[src/rtl/pwm_top.sv]
// Single-channel PWM generator with push-button duty stepping, pinned out on io_in/io_out.
// Buttons are synchronized and edge-detected; each press moves duty by one step (1/PERIOD).
module pwm_top #(
  parameter int unsigned PERIOD     = 10,
  parameter int unsigned DUTY_RESET = 5,
  parameter int unsigned CNT_W      = 4
) (
  input  logic [7:0] io_in,
  output logic [7:0] io_out
);

  localparam logic [CNT_W-1:0] LastCnt   = CNT_W'(PERIOD - 1);
  localparam logic [CNT_W-1:0] MaxDuty   = CNT_W'(PERIOD);
  localparam logic [CNT_W-1:0] ResetDuty = CNT_W'(DUTY_RESET);
  localparam logic [CNT_W-1:0] OneStep   = CNT_W'(1);

  logic             w_clk;
  logic             w_rst;
  logic             w_inc_btn;
  logic             w_dec_btn;
  logic [3:0]       w_unused_io;

  logic [CNT_W-1:0] r_cnt;
  logic [CNT_W-1:0] w_cnt_d;
  logic [CNT_W-1:0] r_duty;
  logic [CNT_W-1:0] w_duty_d;
  logic             r_pwm_q;

  logic             r_inc_s1, r_inc_s2, r_inc_s3;
  logic             r_dec_s1, r_dec_s2, r_dec_s3;
  logic             w_inc_pulse;
  logic             w_dec_pulse;

  assign w_clk       = io_in[0];
  assign w_rst       = io_in[1];
  assign w_inc_btn   = io_in[2];
  assign w_dec_btn   = io_in[3];
  assign w_unused_io = io_in[7:4];

  // One pulse per rising edge of the synchronized button level.
  assign w_inc_pulse = r_inc_s2 & ~r_inc_s3;
  assign w_dec_pulse = r_dec_s2 & ~r_dec_s3;

  always_ff @(posedge w_clk or posedge w_rst) begin
    if (w_rst) begin
      r_inc_s1 <= 1'b0;
      r_inc_s2 <= 1'b0;
      r_inc_s3 <= 1'b0;
      r_dec_s1 <= 1'b0;
      r_dec_s2 <= 1'b0;
      r_dec_s3 <= 1'b0;
    end else begin
      r_inc_s1 <= w_inc_btn;
      r_inc_s2 <= r_inc_s1;
      r_inc_s3 <= r_inc_s2;
      r_dec_s1 <= w_dec_btn;
      r_dec_s2 <= r_dec_s1;
      r_dec_s3 <= r_dec_s2;
    end
  end

  always_comb begin
    w_cnt_d = r_cnt + OneStep;
    if (r_cnt == LastCnt) begin
      w_cnt_d = '0;
    end
  end

  // Simultaneous presses cancel; both ends saturate.
  always_comb begin
    w_duty_d = r_duty;
    case ({w_inc_pulse, w_dec_pulse})
      2'b10: begin
        if (r_duty != MaxDuty) begin
          w_duty_d = r_duty + OneStep;
        end
      end
      2'b01: begin
        if (r_duty != '0) begin
          w_duty_d = r_duty - OneStep;
        end
      end
      default: begin
        w_duty_d = r_duty;
      end
    endcase
  end

  always_ff @(posedge w_clk or posedge w_rst) begin
    if (w_rst) begin
      r_cnt   <= '0;
      r_duty  <= ResetDuty;
      r_pwm_q <= 1'b0;
    end else begin
      r_cnt   <= w_cnt_d;
      r_duty  <= w_duty_d;
      r_pwm_q <= (r_cnt < r_duty);
    end
  end

  assign io_out = {6'b000000, ~r_pwm_q, r_pwm_q};

endmodule

[config.mk]
export PLATFORM = asap7
export DESIGN_NAME = pwm_top
export DESIGN_NICKNAME = d
export VERILOG_FILES = /design/src/rtl/pwm_top.sv
export SDC_FILE = /design/constraint.sdc
export NUM_CORES = 1
export LEC_CHECK = 0
export BUFFER_PORTS_ARGS = -buffer_cell BUFx4_ASAP7_75t_R
export CORE_UTILIZATION = 40
export CORNER = BC
export DETAILED_ROUTE_END_ITERATION = 8
export HOLD_SLACK_MARGIN = 10.0
export PLACE_DENSITY = 0.73
export SYNTH_ARGS = -nofsm -noshare
export SYNTH_HDL_FRONTEND = slang
export SYNTH_SLANG_ARGS = --single-unit
[constraint.sdc]
# times in ps, capacitances in fF
create_clock -name io_in -period 290 [get_ports io_in]
set_input_delay 14.5 -clock io_in [delete_from_list [all_inputs] [get_ports io_in]]
set_output_delay 14.5 -clock io_in [all_outputs]
set_load 3 [all_outputs]
==> flow_metrics.tcl, run 1 <==
set metrics [dict create \
    synth_ff_type "DFFASRHQNx1" \
    outcome "finished, violations left" \
    yosysUniqueCellTypes 26 \
    yosys_warnings 1 \
    grt_max_degree 11 \
    fp.dieW_um 7.37 \
    timing.final.crit_period_ps 206 \
    yosys.area.top_type "DFFASRHQNx1" \
    drt_iter0_drc 19 \
    timing.fmax_mhz 4850 \
    path_cells "INVx4 > OA211x2 > FAx1 > INVx1 > AO32x1 > AO221x2" \
    cts_tree "built" \
    setup-violations-final 0 \
    gp_congestion 0.486 \
    cp_top_family "compound AO/OA/AOI/OAI gates" \
    maxSlewViolCount 0 \
    tightestPinTransition_ps 51.4 \
    slowest_delay_ps 52 \
    wire_per_inst_um 1.10 \
    skew_ps 2.63 \
    worstPathMaxFanout 10 \
    num_vias 784 \
    first_pass_iters 2 \
    initial_core_util 0.424 \
    grt_pass1_wl_um 299 \
    layout-drive-gt1-share 0.233 \
    core_area_um2 27.1 \
    yosysSeqAreaShare 0.494 \
    cts_setup_buffers 0 \
    finalPower_w 0.000470 \
    io_pins 16 \
    period_share 0.710 \
    dp_hpwl_um 121 \
    cp.required_ps 309 \
    fin_worst_hold_slack_ps -32.1 \
    gr-usage-all-layers 0.0485 \
    ys_ff_latch 15 \
    cts_hold_buf 0 \
    synthTopCellsByArea "DFFASRHQNx1 (49%), INVx1 (5.7%), BUFx2 (5.1%)" \
    clk_pin_slew_ps 21 \
    cts-resized-gates 0 \
    io_buffer_count 2 \
    drt-vias-per-instance 5.09 \
    synthTopCellsByCount "DFFASRHQNx1 (15), INVx1 (15), BUFx2 (8)" \
    cp_num_buf_inv 2 \
    wl_um 169 \
    rows 19 \
    rsz0062_at_grt "false" \
    relSlewSlack 0.839 \
    postSynthAreaPerCell_um2 0.140 \
    p_per_area_mw_per_mm2 32900 \
    area.growth.synth_to_final_pct 24.1 \
    regToRegSetupSlack_ps 84 \
    cp_slowest_cell "DFFASRHQNx1" \
    synth-async-reset-ratio 1.00 \
    die-height_um 7.37 \
    grt_overflow 0 \
    die_area_um2 54.3 \
    syn_area_um2 11.5 \
    clkLatencyLatePin_ps 32 \
    fin_setup_tns_ps 0 \
    grt_pass1_vias 889 \
    ant_nets 0 \
    netlist.area_leader.share 0.494 \
    drc 0 \
    n_antenna_cell 0 \
    path_class "reg2reg" \
    violations "hold timing" \
    holdCritPathClass "clk2reg" \
    synth_cells 82 \
    crit_path_end_kind "flop" \
    vdd_drop_max_uv 12500 \
    startpoint_type "flop" \
    hold_viol 2 \
    cap_violations 0 \
    critPathArrivalTime_ps 225 \
    final_nets 125 \
    p_leak_nw 6.45 \
]
[path summary, 6_finish.rpt]
kind	cells past startpoint	from	to
worst max-delay path	6	r_dec_s2	r_duty[1]
worst min-delay path	0	io_in[3]	r_dec_s1
worst max register to register	6	r_dec_s2	r_duty[1]
worst min register to register	1	r_dec_s1	r_dec_s2
max in group asynchronous	3	io_in[1]	r_duty[0]
min in group asynchronous	3	io_in[1]	r_duty[2]
[report_power, final]
part	internal, W	switching [W]	total (W)
sequential	0.000107	0.0000322	0.000139
combinational	0.0000965	0.0000841	0.000181
clock	0.0000647	0.0000851	0.000150
total	0.000268	0.000201	0.000470
[through the flow]
step | cells | utilization | worst slack [ps] | hold slack [ps] | area [um2]
after global routing | 154 | 0.526 | 78.8 | -33.5 | 14.3
after CTS | 154 | 0.526 | 84.5 | -32.5 | 14.3
final | 154 | 0.526 | 84.0 | -32.1 | 14.3
after global placement | 132 | 0.476 | 90.3 | 12.4 | 12.9
after detailed placement | 132 | 0.476 | 88.5 | 12.4 | 12.9
after floorplan | 101 | - | 97.2 | 12.4 | 12.3
[kinds of logic after synthesis]
| group | count (synthesis) | synth area share |
|---|---|---|
| adders and majority gates | 4 | 0.0519 |
| other | 2 | 0.00759 |
| buffers and inverters | 26 | 0.133 |
| AOI/OAI and AO/OA | 13 | 0.123 |
| xor gates and xnor gates | 3 | 0.0418 |
| and+or+nand+nor | 19 | 0.149 |
| DFF | 15 | 0.494 |
[cell type report]
cell class | count | area, um2
Clock buffer | 7 | 0.671
Clock inverter | 16 | 0.729
Fill cell | 146 | 12.9
Inverter | 16 | 0.758
Multi-Input combinational cell | 39 | 4.21
Sequential cell | 15 | 5.69
Tap cell | 38 | 1.11
Tie cell | 21 | 0.919
Timing Repair Buffer | 2 | 0.204
[layer usage]
metal	track usage	part of all wire	up-vias	wire length, um
M5	0.0551	0.065	0	11
M2	0.0731	0.31	414	53
M3	0.0675	0.45	56	76
M6	0	0	0	0
M7	0	0	-	0
M1	-	-	297	-
M4	0.0548	0.15	17	26
[state kept, by name (all words and copies together) (netlist names)]
signal    count
r_inc_s2      1
r_dec_s1      1
r_pwm_q       1
r_duty        4
r_dec_s3      1
r_dec_s2      1
r_inc_s3      1
r_cnt         4
r_inc_s1      1
[cell usage in the layout (no fill, tap or decap), drive strengths merged]
master	netlist	final
BUF	9	9
MAJ	3	3
AO32	1	1
TIEHI	1	15
INV	17	32
OAI21	3	3
NOR2	3	3
OA21	2	2
DFFASRHQN	15	15
AND3	6	6
XNOR2	3	3
OR2	1	1
OA211	2	2
AND4	1	1
AO21	4	4
AND2	2	2
FA	1	1
AO221	1	1
OR4	2	2
TIELO	1	6
OR3	2	2
NAND2	2	2
No activity file was read; power rests on OpenSTA's default activity.
==> run 2, diff against run 1 <==
PLACE_DENSITY = 0.75   (was 0.73)
clock period = 165 ps   (was 290 ps; I/O delays follow)
==> run 2 against run 1 <==
The flow finishes with violations (hold timing, setup timing). Sequential share of layout area decreased by 2.1 points. Wire length is 12% higher. Fmax increased by 10%. Clock skew fell by 0.37 ps. First-iteration DRC count increased by 26%. Worst setup slack got worse by 110 ps. Critical endpoint unchanged. Largest cell class unchanged. Largest power group unchanged.
==> flow_metrics.tcl, run 2 (same netlist as run 1, synthesis figures left out) <==
set metrics [dict create \
    timing.fmax_mhz 5350 \
    violations "hold timing, setup timing" \
    maxSlewViolCount 0 \
    clk_pin_slew_ps 20 \
    drc 0 \
    path_cells "INVx4 > OA211x2 > FAx1 > INVx1 > AO32x1 > AO221x2" \
    top_regs "r_cnt x4, r_duty x4" \
    crit_path_end_kind "flop" \
    setup-violations-final 4 \
    core_area_um2 27.1 \
    fp.dieW_um 7.37 \
    cap_violations 0 \
    die-height_um 7.37 \
    n_antenna_cell 0 \
    io_pins 16 \
    wl_um 189 \
    hold_viol 2 \
    ant_nets 0 \
    grt_pass1_vias 940 \
    skew_ps 2.25 \
    wl_m4_um 23 \
    dp_hpwl_um 141 \
    wire_per_inst_um 1.17 \
    finalPower_w 0.000896 \
    cts_tree "built" \
    grt_max_degree 11 \
    path_class "reg2reg" \
    critPathArrivalTime_ps 206 \
    drt_iter0_drc 24 \
    timing.final.crit_period_ps 187 \
    final_common_cell "INVx1" \
    io_buffer_count 2 \
    fin_worst_hold_slack_ps -31.9 \
    holdCritPathClass "clk2reg" \
    fin_area_um2 15.1 \
    layout_common_cells "INVx1 (29), DFFASRHQNx1 (15), TIEHIx1 (15)" \
    outcome "finished, violations left" \
    gp_congestion 0.475 \
    cts_setup_buffers 0 \
    cp_slowest_cell "DFFASRHQNx1" \
    dp.cells 140 \
    vdd_drop_max_uv 26400 \
    die_area_um2 54.3 \
    fillers 146 \
    wl_m3_um 95 \
    relSlewSlack 0.866 \
    cp.required_ps 184 \
    drt-vias-per-instance 5.15 \
    p_leak_nw 7.23 \
    first_pass_iters 4 \
    startpoint_type "flop" \
    initial_core_util 0.424 \
    clkLatencyLatePin_ps 31 \
    cp_num_buf_inv 2 \
    layout-drive-gt1-share 0.290 \
    num_vias 834 \
    slowest_delay_ps 52 \
    cp_top_family "compound AO/OA/AOI/OAI gates" \
    grt_pass1_wl_um 326 \
    final_nets 133 \
    gr-usage-all-layers 0.0515 \
    wl_m2_um 60 \
    fin_ws_ps -22.0 \
    p_per_area_mw_per_mm2 59400 \
    cts_hold_buf 0 \
    stdcell_count 162 \
    period_share 1.13 \
    tightestPinTransition_ps 42.7 \
    place_area_um2 13.6 \
    place_ws_ps -18.8 \
    grt_overflow 0 \
    worstPathMaxFanout 3 \
    rsz0062_at_grt "true" \
    rows 19 \
    area.growth.synth_to_final_pct 30.9 \
]
-- run 2: worst reg2reg max path: stages (launching register included) --
cell and delay, ps:
DFFASRHQNx1 52, INVx4 7, OA211x2 29, FAx1 31
INVx1 14, AO32x1 19, AO221x2 23
-- run 2: final timing paths --
path                          start   endpoint  slack [ps]  depth (start not counted)
max in group asynchronous  io_in[1]  r_duty[0]          75                          3
hold reg to reg            r_dec_s1   r_dec_s2          30                          1
setup reg to reg           r_dec_s2  r_duty[1]         -22                          6
min in group asynchronous  io_in[1]  r_duty[2]          67                          3
hold / removal             io_in[2]   r_inc_s1         -32                          0
setup / recovery           r_dec_s2  r_duty[1]         -22                          6
-- run 2: layout make-up --
class / instances / area (um2) / area share
well taps: 38 / 1.11 / 0.0735
clock buffers: 7 / 0.671 / 0.0445
clock inverters: 16 / 0.758 / 0.0503
repair buffers: 10 / 0.904 / 0.0600
multi-input cells: 39 / 4.27 / 0.283
inverters: 16 / 0.758 / 0.0503
tie cells: 21 / 0.919 / 0.0609
flip-flops and latches: 15 / 5.69 / 0.377
-- run 2: layer usage --
layer	GRT usage	vias to the layer above	part of all wire
M3	0.0876	57	0.50
M7	0	-	0
M1	-	313	-
M5	0.0379	0	0.048
M2	0.0790	443	0.32
M6	0	0	0
M4	0.0556	21	0.12
-- run 2: where the power goes --
part           internal, W  switching [W]
Sequential        0.000188      0.0000309
Combinational     0.000214       0.000191
Clock             0.000116       0.000156
-- run 2: through the flow --
step                      TNS, ps   util
after floorplan             -51.6      -
after global placement      -36.6  0.502
after detailed placement    -48.2  0.502
after CTS                   -54.9  0.555
after global routing        -75.3  0.555
final                       -59.5  0.555
-- run 2: repair_timing --
action | 4_1_cts | 5_1_grt
cloned | 0 | 0
pin swaps | 1 | 0
hold endpoints to repair | 0 | 0
gates resized for setup | 1 | 0
setup endpoints to repair | 4 | 4
